--- config.mk ---
export PLATFORM = ihp-sg13g2
export DESIGN_NAME = branch_history_table
export DESIGN_NICKNAME = d
export VERILOG_FILES = /design/src/rtl/branch_history_table.sv
export SDC_FILE = /design/constraint.sdc
export NUM_CORES = 1
export LEC_CHECK = 0
export BUFFER_PORTS_ARGS = -buffer_cell sg13g2_buf_2
export CAP_MARGIN = 25
export CORE_MARGIN = 20
export CORE_UTILIZATION = 55
export DETAILED_ROUTE_END_ITERATION = 16
export PLACE_DENSITY = 0.83
export SLEW_MARGIN = 10
export SYNTH_ARGS = -nofsm -noshare
export SYNTH_HDL_FRONTEND = slang
export SYNTH_SLANG_ARGS = --single-unit
--- constraint.sdc ---
create_clock -name clk -period 3.3 [get_ports clk]
set_input_delay 0.165 -clock clk [delete_from_list [all_inputs] [get_ports clk]]
set_output_delay 0.165 -clock clk [all_outputs]
set_load 0.005 [all_outputs]
--- src/rtl/branch_history_table.sv ---
// Gshare direction predictor: PC xor global history indexes 2-bit saturating
// counters; resolved branches train the counters and repair speculative history.
module branch_history_table #(
  parameter int unsigned INDEX_WIDTH = 6,
  parameter int unsigned GHR_WIDTH   = 6,
  parameter int unsigned PC_WIDTH    = 32,
  parameter logic [1:0]  INIT_STATE  = 2'b01
) (
  input  logic                 clk,
  input  logic                 rst,
  input  logic                 pred_valid,
  input  logic [PC_WIDTH-1:0]  pred_pc,
  output logic                 pred_taken,
  output logic [GHR_WIDTH-1:0] pred_ghr,
  input  logic                 upd_valid,
  input  logic [PC_WIDTH-1:0]  upd_pc,
  input  logic [GHR_WIDTH-1:0] upd_ghr,
  input  logic                 upd_pred,
  input  logic                 upd_taken,
  output logic                 mispredict,
  output logic [GHR_WIDTH-1:0] ghr
);

  localparam int unsigned ENTRIES = 1 << INDEX_WIDTH;

  logic [1:0]             cnt_q [ENTRIES];
  logic [GHR_WIDTH-1:0]   ghr_q, ghr_d;
  logic                   mispredict_q, mispredict_d;
  logic [INDEX_WIDTH-1:0] pred_idx, upd_idx;
  logic [1:0]             upd_cnt, upd_cnt_d;

  // PC bits below the word offset and above the index never reach the table.
  logic unused_pc_bits;
  assign unused_pc_bits = ^{pred_pc[PC_WIDTH-1:INDEX_WIDTH+2], pred_pc[1:0],
                            upd_pc[PC_WIDTH-1:INDEX_WIDTH+2], upd_pc[1:0]};

  assign pred_idx = pred_pc[INDEX_WIDTH+1:2] ^ INDEX_WIDTH'(ghr_q);
  assign upd_idx  = upd_pc[INDEX_WIDTH+1:2] ^ INDEX_WIDTH'(upd_ghr);

  // Prediction reads the pre-update counter; no same-cycle bypass.
  assign pred_taken = cnt_q[pred_idx][1];
  assign pred_ghr   = ghr_q;
  assign ghr        = ghr_q;
  assign mispredict = mispredict_q;

  // Saturating train of the resolved entry.
  always_comb begin
    upd_cnt   = cnt_q[upd_idx];
    upd_cnt_d = upd_cnt;
    if (upd_taken) begin
      if (upd_cnt != 2'b11) upd_cnt_d = upd_cnt + 2'd1;
    end else begin
      if (upd_cnt != 2'b00) upd_cnt_d = upd_cnt - 2'd1;
    end
  end

  // Repair from the resolved snapshot outranks a speculative shift.
  always_comb begin
    ghr_d        = ghr_q;
    mispredict_d = upd_valid && (upd_pred != upd_taken);
    if (mispredict_d) begin
      ghr_d = GHR_WIDTH'({upd_ghr, upd_taken});
    end else if (pred_valid) begin
      ghr_d = GHR_WIDTH'({ghr_q, pred_taken});
    end
  end

  always_ff @(posedge clk or posedge rst) begin
    if (rst) begin
      for (int unsigned i = 0; i < ENTRIES; i++) begin
        cnt_q[i] <= INIT_STATE;
      end
    end else if (upd_valid) begin
      cnt_q[upd_idx] <= upd_cnt_d;
    end
  end

  always_ff @(posedge clk or posedge rst) begin
    if (rst) begin
      ghr_q        <= '0;
      mispredict_q <= 1'b0;
    end else begin
      ghr_q        <= ghr_d;
      mispredict_q <= mispredict_d;
    end
  end

endmodule

==> impl_results.md, run 1 <==
* Status: complete, but fails checks
* Violations in the final reports: max-fanout violations
* Number of antenna diodes at 0
* Buffers plus inverters on the worst setup path at 5
* Crit path launch type: input pin
* Logic depth of the worst setup path including buffers at 13
* CTS tree: built
* Worst slew margin relative to its limit at 68.4%
* Worst slack at placement at 405 ps
* Worst slew pin tran at 793 ps
* Sinks on Clock Net at 135
* Final routed wire length divided by cell count at 31.9 um
* Reg2reg path depth at 10
* Combinational cell fraction of total power at 22.2%
* Cell area after synthesis at 15,000 sq um
* Via count of the first global-routing pass at 7,199
* Post-route clock skew at 28.3 ps
* DR WL Metal4 at 2890 um
* Clock Tree Buf Depth at 3
* Total Routed Length at 32,600 um
* Cell internal power dissipation at 0.00488 W
* Slew Limit Fails at 0
* Source-to-sink clock delay at the later pin of the worst-skew pair at 390 ps
* Master of the slowest instance on the critical path: xnor2_1
* TritonRoute pass-1 iters at 5
* Peak supply drop at 17.6 mV
* HPWL Detailed at 23,000 um
* Data required time at the worst endpoint at 3530 ps
* Number of well taps at 0
* Switching fraction of total power at 24.9%
* Worst reg2reg path endpoint: cnt_q[118]$_DFFE_PP1P_
* Register-to-register setup slack at 1040 ps
* Net count, final at 1,095
* Total setup buffers inserted after CTS at 0
* Max H-tree Level at 5
* Standby leakage power at 733 nW
* Time the final worst path needs with I/O delays and setup at 3010 ps
* Max-fanout violation count at 1
* Post_cts resized at 0
* Number of hold buffers added after cts at 5
* Sequential element share of the synthesized area at 44.2%
* Clock root buffer: buf_8
* Area growth, synth to finish at 10.8%
* Total global routing overflow at 0
* Highest metal layer with signal wires: Metal4
* Type of the most critical hold path: input pin to flop
* Unrepaired setup endpoints after global routing: false
* Max capacitance violation total at 0
* Fraction of final layout cells with drive strength greater than 1 at 10.9%
* Detail-routed via count per cell at 7.41
* Row count at 42
* Dominant synthesized flop cell: dfrbpq_1
* Achievable Freq at 332 MHz
* Number of top-level pins at 90
* DR vias at 7,589
* Maximum cell stage delay along the critical path at 490 ps
* Final period utilization at 91.2%
* Portion of synthesized cell area occupied by the leading cell type at 44.2%
* Worst Slack Setup Final at 289 ps
* Total routed wire length on the Metal2 layer at 15,100 um
* Initial standard-cell utilization of the core at 57.2%
* Commonest cells after routing, fill and taps aside: a22oi_1, a21oi_1, inv_1
* Setup_tns at 0 ps
* Pin count of the biggest net entering global routing at 17
* Number of filler instances in the final layout at 1,204
* Highest fanout seen on the critical path at 8
* Largest area contributor in the netlist: dfrbpq_1
* CP delay by family, top: buffers and inverters
* Metal3 routed wirelength at 14,700 um
* Die H at 205 um
* Initial antenna violation count at 0
* Yosys warns at 1
* First-pass GRT wire length at 50,200 um
* Dominant cells by area after synthesis: dfrbpq_1, a22oi_1, a21oi_1
* Clock transition at path regs at 20 ps
* Synth Area per Inst at 16.8 sq um
* Relative contribution of sequential cells to total power at 46.2%
* DRT antenna net count at 0
* Gate count of the mapped netlist at 888
* Pwr Density at 392 nW/um^2
* Cts bufs inserted at 49
* Critical path, cell by cell: dlygate4sd3_1, buf_2, xnor2_1, buf_4, nor2_1, a221oi_1, o21ai_1, a22oi_1, nand4_1, o21ai_1, buf_2, buf_1, a22oi_1
* Critical path capture point type: flop
* CP Class: input pin to flop
* Launch point of the worst reg-to-reg path: cnt_q[36]$_DFFE_PP1P_
* CP arrival at 3240 ps
* Floorplan core area at 26,100 sq um
* Global-route total usage across every layer at 10.3%
* Final hold vios at 0
* Final weighted congestion in routability-driven placement at 0.545
* Worst setup path end: cnt_q[118]$_DFFE_PP1P_
* Total die area at 42,000 sq um
* Violation count after the first detailed-routing iteration at 602
* Switching power total at 0.00162 W
* Number of input and output port buffers inserted at 37
* Post-Synthesis Net Count at 964
* Final number of setup-violating endpoints at 0
* Chip Width at 205 um
* Remaining routing DRC violations at 0
* Unique masters post-synth at 25
* Part of the total power dissipated in the clock network at 31.6%
* Origin of the worst setup path: upd_ghr[2]
* Synthesized flop and latch total at 135
cell type report:
class | instances | area, sq um | share of cell area (%)
clock buffer | 49 | 1500 | 9.07
clock inverter | 7 | 38.1 | 0.230
inverter | 132 | 719 | 4.33
multi-input combinational | 539 | 6330 | 38.2
sequential | 135 | 6610 | 39.9
timing repair buffer | 162 | 1380 | 8.31
worst min path at each step:
stage,to,startpoint,depth (start not counted)
after global routing,ghr[0]$_DFFE_PP0P_,upd_taken,3
after CTS,ghr[0]$_DFFE_PP0P_,pred_valid,3
final,ghr[0]$_DFFE_PP0P_,upd_taken,3
after detailed placement,cnt_q[94]$_DFFE_PP1P_,cnt_q[94]$_DFFE_PP1P_,2
after global placement,cnt_q[94]$_DFFE_PP1P_,cnt_q[94]$_DFFE_PP1P_,2
after floorplan,cnt_q[66]$_DFFE_PP1P_,cnt_q[66]$_DFFE_PP1P_,2
cell usage after synthesis, drive strengths merged, types with 9 or more instances:
cell    count
xor2       10
nand2      73
a22oi     142
buf        82
a21oi     142
nor2       26
mux4       28
nor3       25
o21ai      23
dfrbpq    135
mux2       28
a221oi     22
inv       132
xnor2       9
per-layer routing:
layer | track usage (%) | up-vias
Metal1 | - | 3572
Metal5 | 0 | -
Metal4 | 1.01 | 0
Metal2 | 25.2 | 3549
Metal3 | 16.3 | 468
power groups by stage:
stage / clock [W] / sequential (W) / combinational, W
after floorplan: 0 / 0.00296 / 0.00117
after global placement: 0 / 0.00299 / 0.00135
after detailed placement: 0 / 0.00301 / 0.00138
after CTS: 0.00206 / 0.00300 / 0.00141
after global routing: 0.00214 / 0.00304 / 0.00156
final: 0.00205 / 0.00301 / 0.00144
kinds of logic after synthesis:
kind of cell | synth area share, %
AO/OA/AOI/OAI | 22.4
flip-flops | 44.2
buffers and inverters | 13.5
multiplexers | 10.5
XOR/XNOR | 1.84
AND/OR/NAND/NOR | 7.47
flip-flops by register name, indices dropped and copies added (netlist names):
signal / cells
ghr: 6
cnt_q: 128
mispredict: 1
stage by stage:
stage                     instances  total power, W  util, %  instance area [sq um]  hold WS (ps)
after detailed placement        962         0.00439     57.2                  14900           292
final                          1024         0.00650     63.4                  16600           103
after global routing           1024         0.00674     63.4                  16600          57.4
after global placement          962         0.00434     57.2                  14900           288
after CTS                      1023         0.00647     63.4                  16600          3.42
after floorplan                 888         0.00414        -                  15000           274
worst reg2reg max path: stages (launching register included):
cell and delay (ps):
dfrbpq_1 170, inv_1 50, mux2_1 140, a221oi_1 200, o21ai_1 130, a22oi_1 140, nand4_1 240, o21ai_1 450
buf_2 250, buf_1 210, a22oi_1 130
Note: power is estimated with default switching activity, not from simulation.
==> run 2, diff against run 1 <==
--- a/config.mk
+++ b/config.mk
@@ -7,6 +7,7 @@
 export LEC_CHECK = 0
 export BUFFER_PORTS_ARGS = -buffer_cell sg13g2_buf_2
 export CAP_MARGIN = 25
+export CORE_ASPECT_RATIO = 0.6
 export CORE_MARGIN = 20
 export CORE_UTILIZATION = 55
 export DETAILED_ROUTE_END_ITERATION = 16
==> run 2 against run 1 <==
The run still ends with max-fanout violations unresolved. Critical path depth increased by 1. Worst hold slack got worse by 73 ps. Design area decreased by 0.54%. Via count increased by 0.59%. Sequential power about the same. Fmax decreased by 5.0%. Combinational power increased by 3%. Largest power group unchanged.
==> impl_results.md, run 2 (synthesis results as in run 1) <==
* Final period utilization at 96.1% (+4.8 points)
* Slew Limit Fails at 0 (unchanged)
* Row count at 33 (-21%)
* Combinational cell fraction of total power at 22.6% (+0.4 points)
* Remaining routing DRC violations at 0 (unchanged)
* Cell internal power dissipation at 0.00488 W (-0.15%)
* Final design area excluding fillers at 16,500 sq um (-0.54%)
* Via count of the first global-routing pass at 7,641 (+6.1%)
* Max FFs per register at 128 (unchanged)
* TritonRoute pass-1 iters at 4 (-1)
* Register with the most flip-flops: cnt_q
* Die H at 168 um (-18%)
* Standby leakage power at 754 nW (+2.9%)
* Master of the slowest instance on the critical path: o21ai_1
* Initial antenna violation count at 0 (unchanged)
* Initial standard-cell utilization of the core at 56.4% (-0.83 points)
* Switching fraction of total power at 25.8% (+0.92 points)
* Worst slew margin relative to its limit at 69.1% (+0.73 points)
* Violation count after the first detailed-routing iteration at 601 (-0.17%)
* Chip Width at 253 um (+23%)
* Commonest cells after routing, fill and taps aside: a22oi_1, a21oi_1, inv_1
* CP arrival at 3400 ps (+160 ps)
* Switching power total at 0.00170 W (+4.8%)
* Area growth, synth to finish at 10.2%
* Peak supply drop at 5.69 mV (-68%)
* Clock Tree Buf Depth at 3 (unchanged)
* Maximum cell stage delay along the critical path at 580 ps (+90 ps)
* Floorplan core area at 26,500 sq um (+1.5%)
* Total global routing overflow at 0 (unchanged)
* Source-to-sink clock delay at the later pin of the worst-skew pair at 370 ps (-20 ps)
* Type of the most critical hold path: input pin to flop
* Number of filler instances in the final layout at 1,255 (+4.2%)
* Critical path capture point type: flop
* Setup_tns at 0 ps (unchanged)
* Max H-tree Level at 5 (unchanged)
* Status: complete, but fails checks
* DRT antenna net count at 0 (unchanged)
* Number of top-level pins at 90 (unchanged)
* Fraction of final layout cells with drive strength greater than 1 at 10.1% (-0.86 points)
* Post-placement cell area at 14,900 sq um (-0.38%)
* Number of antenna diodes at 0 (unchanged)
* Final weighted congestion in routability-driven placement at 0.591 (+8.5%)
* Detail-routed via count per cell at 7.47 (+0.79%)
* Final Util at 62.2% (-1.3 points)
* Post-route clock skew at 11.8 ps (-16.5 ps)
* Clock root buffer: buf_8
* Total die area at 42,400 sq um (+1.0%)
* Total setup buffers inserted after CTS at 0 (unchanged)
* Unrepaired setup endpoints after global routing: false
* Number of well taps at 0 (unchanged)
* Total Routed Length at 35,400 um (+8.5%)
* Number of input and output port buffers inserted at 37 (unchanged)
* Time the final worst path needs with I/O delays and setup at 3170 ps (+159 ps)
* Global-route total usage across every layer at 11.0% (+0.64 points)
* Part of the total power dissipated in the clock network at 31.5% (about the same)
* Achievable Freq at 315 MHz (-5.0%)
* Net count, final at 1,093 (-0.18%)
* Sinks on Clock Net at 135 (unchanged)
* Non-filler cells, final at 1,022 (-0.20%)
* Max capacitance violation total at 0 (unchanged)
* Pwr Density at 399 nW/um^2 (+1.6%)
* CTS tree: built
* Clock transition at path regs at 20 ps (about the same)
* First-pass GRT wire length at 53,900 um (+7.3%)
* Cts bufs inserted at 49 (unchanged)
* HPWL Detailed at 25,900 um (+13%)
* Final hold vios at 0 (unchanged)
* Post_cts resized at 0 (unchanged)
* DR vias at 7,634 (+0.59%)
* CP Class: input pin to flop
* Worst slew pin tran at 774 ps (-18.4 ps)
* Violations in the final reports: max-fanout violations
* Critical path, cell by cell: dlygate4sd3_1, buf_2, xor2_1, buf_1, buf_1, nor3_1, o21ai_1, o21ai_1, a22oi_1, nand4_1, o21ai_1, buf_2, buf_1, a22oi_1
* Data required time at the worst endpoint at 3530 ps (about the same)
* Crit path launch type: input pin
* Highest fanout seen on the critical path at 8 (unchanged)
* Relative contribution of sequential cells to total power at 45.9% (-0.3 points)
* Final number of setup-violating endpoints at 0 (unchanged)
* Final routed wire length divided by cell count at 34.6 um (+8.7%)
* Max-fanout violation count at 1 (unchanged)
* Number of cells in the design after placement at 962 (unchanged)
* Pin count of the biggest net entering global routing at 17 (unchanged)
[run 2: worst max-delay path, delay by kind of cell]
family | cells | cell delay, ps
buffers and inverters | 6 | 1330
AO/OA/AOI/OAI | 5 | 970
XOR/XNOR | 1 | 480
AND/OR/NAND/NOR | 2 | 440
[run 2: timing repair]
item,4_1_cts,5_1_grt
hold buffers,4,0
endpoints found under the setup margin,0,0
endpoints found under the hold margin,4,0
[run 2: layout make-up]
cell class / count / area, sq um / area share, %
inverter: 132 / 719 / 4.36
timing repair buffer: 160 / 1290 / 7.81
clock buffer: 49 / 1500 / 9.12
multi-input combinational: 539 / 6330 / 38.4
clock inverter: 7 / 38.1 / 0.231
sequential: 135 / 6610 / 40.1
[run 2: power by group through the flow]
stage | Clock [W] | Combinational, W | Sequential, W
2_1_floorplan | 0 | 0.00117 | 0.00296
3_3_place_gp | 0 | 0.00138 | 0.00301
3_5_place_dp | 0 | 0.00142 | 0.00302
4_1_cts | 0.00206 | 0.00144 | 0.00301
5_1_grt | 0.00215 | 0.00159 | 0.00305
6_report | 0.00207 | 0.00149 | 0.00302
[run 2: metal layers]
metal / global-route usage (%) / up-vias / wire length (um) / part of all wire, %
Metal4: 0.518 / 35 / 2390 / 6.7
Metal2: 22.8 / 3571 / 14200 / 40
Metal5: 0.145 / - / 364 / 1.0
Metal3: 20.6 / 463 / 18500 / 52
Metal1: - / 3565 / - / -
[run 2: final timing paths]
kind / start / to / slack (ps) / cells after the start
max in group asynchronous: rst / cnt_q[53]$_DFFE_PP0P_ / 2280 / 5
min in group asynchronous: rst / cnt_q[76]$_DFFE_PP1P_ / 140 / 2
worst max register to register: cnt_q[49]$_DFFE_PP0P_ / cnt_q[5]$_DFFE_PP0P_ / 970 / 9
worst min-delay path: upd_ghr[1] / ghr[2]$_DFFE_PP0P_ / 30 / 3
worst min register to register: cnt_q[66]$_DFFE_PP1P_ / cnt_q[66]$_DFFE_PP1P_ / 300 / 2
worst max-delay path: upd_ghr[2] / cnt_q[5]$_DFFE_PP0P_ / 130 / 14
[run 2: stage by stage]
step | power (W) | setup WS (ps) | hold WS, ps
floorplan | 0.00414 | 621 | 274
global placement | 0.00439 | 237 | 288
detailed placement | 0.00444 | 251 | 294
CTS | 0.00651 | 272 | 6.31
global route | 0.00679 | 11.3 | 3.07
finish | 0.00657 | 130 | 29.9
==> run 3, diff against run 2 <==
==> constraint.sdc (replaced) <==
create_clock -name clk -period 3.3 [get_ports clk]
set_input_delay 0.495 -clock clk [delete_from_list [all_inputs] [get_ports clk]]
set_output_delay 0.495 -clock clk [all_outputs]
set_load 0.005 [all_outputs]
==> run 3 against run 2 <==
The flow still finishes with violations (max-fanout violations). Design area rose by 0.84%. Combinational power barely moved. Sequential share of layout area fell by 0.33 points. Critical endpoint is now cnt_q[57]$_DFFE_PP0P_. Highest routed layer unchanged.
==> impl_results.md, run 3 (synthesis results as in run 1) <==
* Highest fanout seen on the critical path at 8 (unchanged)
* Initial antenna violation count at 0 (unchanged)
* Number of input and output port buffers inserted at 37 (unchanged)
* CTS tree: built
* Via count of the first global-routing pass at 7,481 (-2.1%)
* Row count at 33 (unchanged)
* Worst slack at placement at 170 ps (-80.8 ps)
* Final Util at 62.7% (+0.52 points)
* Time the final worst path needs with I/O delays and setup at 2950 ps (-223 ps)
* Final period utilization at 89.3% (-6.8 points)
* Final hold vios at 0 (unchanged)
* Fraction of final layout cells with drive strength greater than 1 at 10.8% (+0.74 points)
* Worst slew margin relative to its limit at 76.2% (+7.1 points)
* Hold Crit Start: cnt_q[66]$_DFFE_PP1P_
* Number of filler instances in the final layout at 1,268 (+1.0%)
* Initial standard-cell utilization of the core at 56.4% (unchanged)
* Register with the most flip-flops: cnt_q
* Violations in the final reports: max-fanout violations
* Clock root buffer: buf_8
* Hold path endpoint: cnt_q[66]$_DFFE_PP1P_
* CP Class: input pin to flop
* Sinks on Clock Net at 135 (unchanged)
* Total setup buffers inserted after CTS at 0 (unchanged)
* Final weighted congestion in routability-driven placement at 0.586 (-0.81%)
* HPWL Detailed at 26,100 um (+0.74%)
* Clock transition at path regs at 20 ps (about the same)
* CP delay by family, top: buffers and inverters
* Hold path depth at 2 (-1)
* Total Routed Length at 35,500 um (+0.23%)
* Max-fanout violation count at 1 (unchanged)
* Buffers plus inverters on the worst setup path at 5 (-1)
* DRT antenna net count at 0 (unchanged)
* Source-to-sink clock delay at the later pin of the worst-skew pair at 370 ps (about the same)
* Max FFs per register at 128 (unchanged)
* Clock Tree Buf Depth at 3 (unchanged)
* Floorplan core area at 26,500 sq um (unchanged)
* Worst reg2reg path endpoint: cnt_q[57]$_DFFE_PP0P_
* Data required time at the worst endpoint at 3520 ps (about the same)
* Maximum cell stage delay along the critical path at 440 ps (-140 ps)
* Status: complete, but fails checks
* Register-to-register setup slack at 1120 ps (+150 ps)
* Detail-routed via count per cell at 7.37 (-1.3%)
* Total die area at 42,400 sq um (unchanged)
* CP arrival at 3170 ps (-230 ps)
* Worst Slack Setup Final at 353 ps (+223 ps)
* First-pass GRT wire length at 53,600 um (-0.51%)
* Pin count of the biggest net entering global routing at 17 (unchanged)
* Type of the most critical hold path: flop to flop
* Remaining routing DRC violations at 0 (unchanged)
* DR vias at 7,629 (-0.065%)
* Net count, final at 1,106 (+1.2%)
* Number of hold buffers added after cts at 0 (-4)
* Post-route clock skew at 8.55 ps (-3.23 ps)
* Final number of setup-violating endpoints at 0 (unchanged)
* Achievable Freq at 339 MHz (+7.6%)
* Die H at 168 um (unchanged)
* Master of the slowest instance on the critical path: xnor2_1
* Critical path capture point type: flop
* Max capacitance violation total at 0 (unchanged)
* Worst slew pin tran at 596 ps (-178 ps)
* Cts bufs inserted at 49 (unchanged)
* Global-route total usage across every layer at 10.9% (-0.063 points)
* Total global routing overflow at 0 (unchanged)
* Unrepaired setup endpoints after global routing: false
* Slew Limit Fails at 0 (unchanged)
* Commonest cells after routing, fill and taps aside: a22oi_1, a21oi_1, inv_1
* Final routed wire length divided by cell count at 34.3 um (-1.0%)
* Violation count after the first detailed-routing iteration at 667 (+11%)
* Reg2reg path depth at 10 (+1)
* Launch point of the worst reg-to-reg path: cnt_q[106]$_DFFE_PP1P_
* Chip Width at 253 um (unchanged)
* Post_cts resized at 0 (unchanged)
* Number of antenna diodes at 0 (unchanged)
* Peak supply drop at 10.3 mV (+80%)
* Pwr Density at 395 nW/um^2 (-0.92%)
* Setup_tns at 0 ps (unchanged)
* TritonRoute pass-1 iters at 5 (+1)
* Max H-tree Level at 5 (unchanged)
* Critical path's most frequent cell: buf_1
* Area growth, synth to finish at 11.2%
* Standby leakage power at 745 nW (-1.2%)
* Crit path launch type: input pin
* Critical path, cell by cell: buf_2, xnor2_1, buf_8, buf_1, mux4_1, a21oi_1, a221oi_1, nand4_1, o21ai_1, buf_1, buf_1, a22oi_1
* Number of top-level pins at 90 (unchanged)
* Number of well taps at 0 (unchanged)
==> run 3: through the flow <==
step | power, W | instance area [sq um] | std cells | hold WS (ps)
4_1_cts | 0.00651 | 16600 | 1035 | 301
6_report | 0.00657 | 16600 | 1035 | 300
5_1_grt | 0.00677 | 16600 | 1035 | 311
3_3_place_gp | 0.00439 | 15100 | 979 | 288
3_5_place_dp | 0.00445 | 15100 | 979 | 293
2_1_floorplan | 0.00414 | 15000 | 888 | 274
==> run 3: where the power goes <==
group          switching, W  total, W  internal [W]
combinational      0.000865   0.00150      0.000630
clock              0.000612   0.00205       0.00144
sequential         0.000205   0.00302       0.00282
==> run 3: worst max path at each step <==
stage	slack, ps	startpoint	endpoint	depth (start not counted)
2_1_floorplan	290	rst	cnt_q[0]$_DFFE_PP1P_	1
3_3_place_gp	190	upd_ghr[1]	cnt_q[77]$_DFFE_PP0P_	12
3_5_place_dp	170	upd_ghr[1]	cnt_q[57]$_DFFE_PP0P_	12
4_1_cts	530	upd_ghr[1]	cnt_q[57]$_DFFE_PP0P_	12
5_1_grt	270	upd_ghr[1]	cnt_q[18]$_DFFE_PP1P_	12
6_report	350	upd_ghr[1]	cnt_q[57]$_DFFE_PP0P_	12
==> run 3: metal layers <==
layer	wire length (um)	global-route usage [%]	share of wire, %	vias to the layer above
Metal5	437	0.355	1.2	-
Metal4	2750	0.477	7.7	27
Metal3	18000	20.0	51	452
Metal2	14300	23.1	40	3552
Metal1	-	-	-	3598
==> run 3: final cells by class <==
type                    instances  area (sq um)  share of cell area, %
inverters                     132           719                   4.32
clock buffers                  49          1500                   9.04
multi-input cells             539          6330                   38.1
flip-flops and latches        135          6610                   39.8
clock inverters                 7          38.1                  0.229
repair buffers                173          1430                   8.58
==> run 3: tightest hold or removal path: stages (launching register included) <==
cell and delay [ps]:
dfrbpq_1 170, inv_1 30, a22oi_1 60
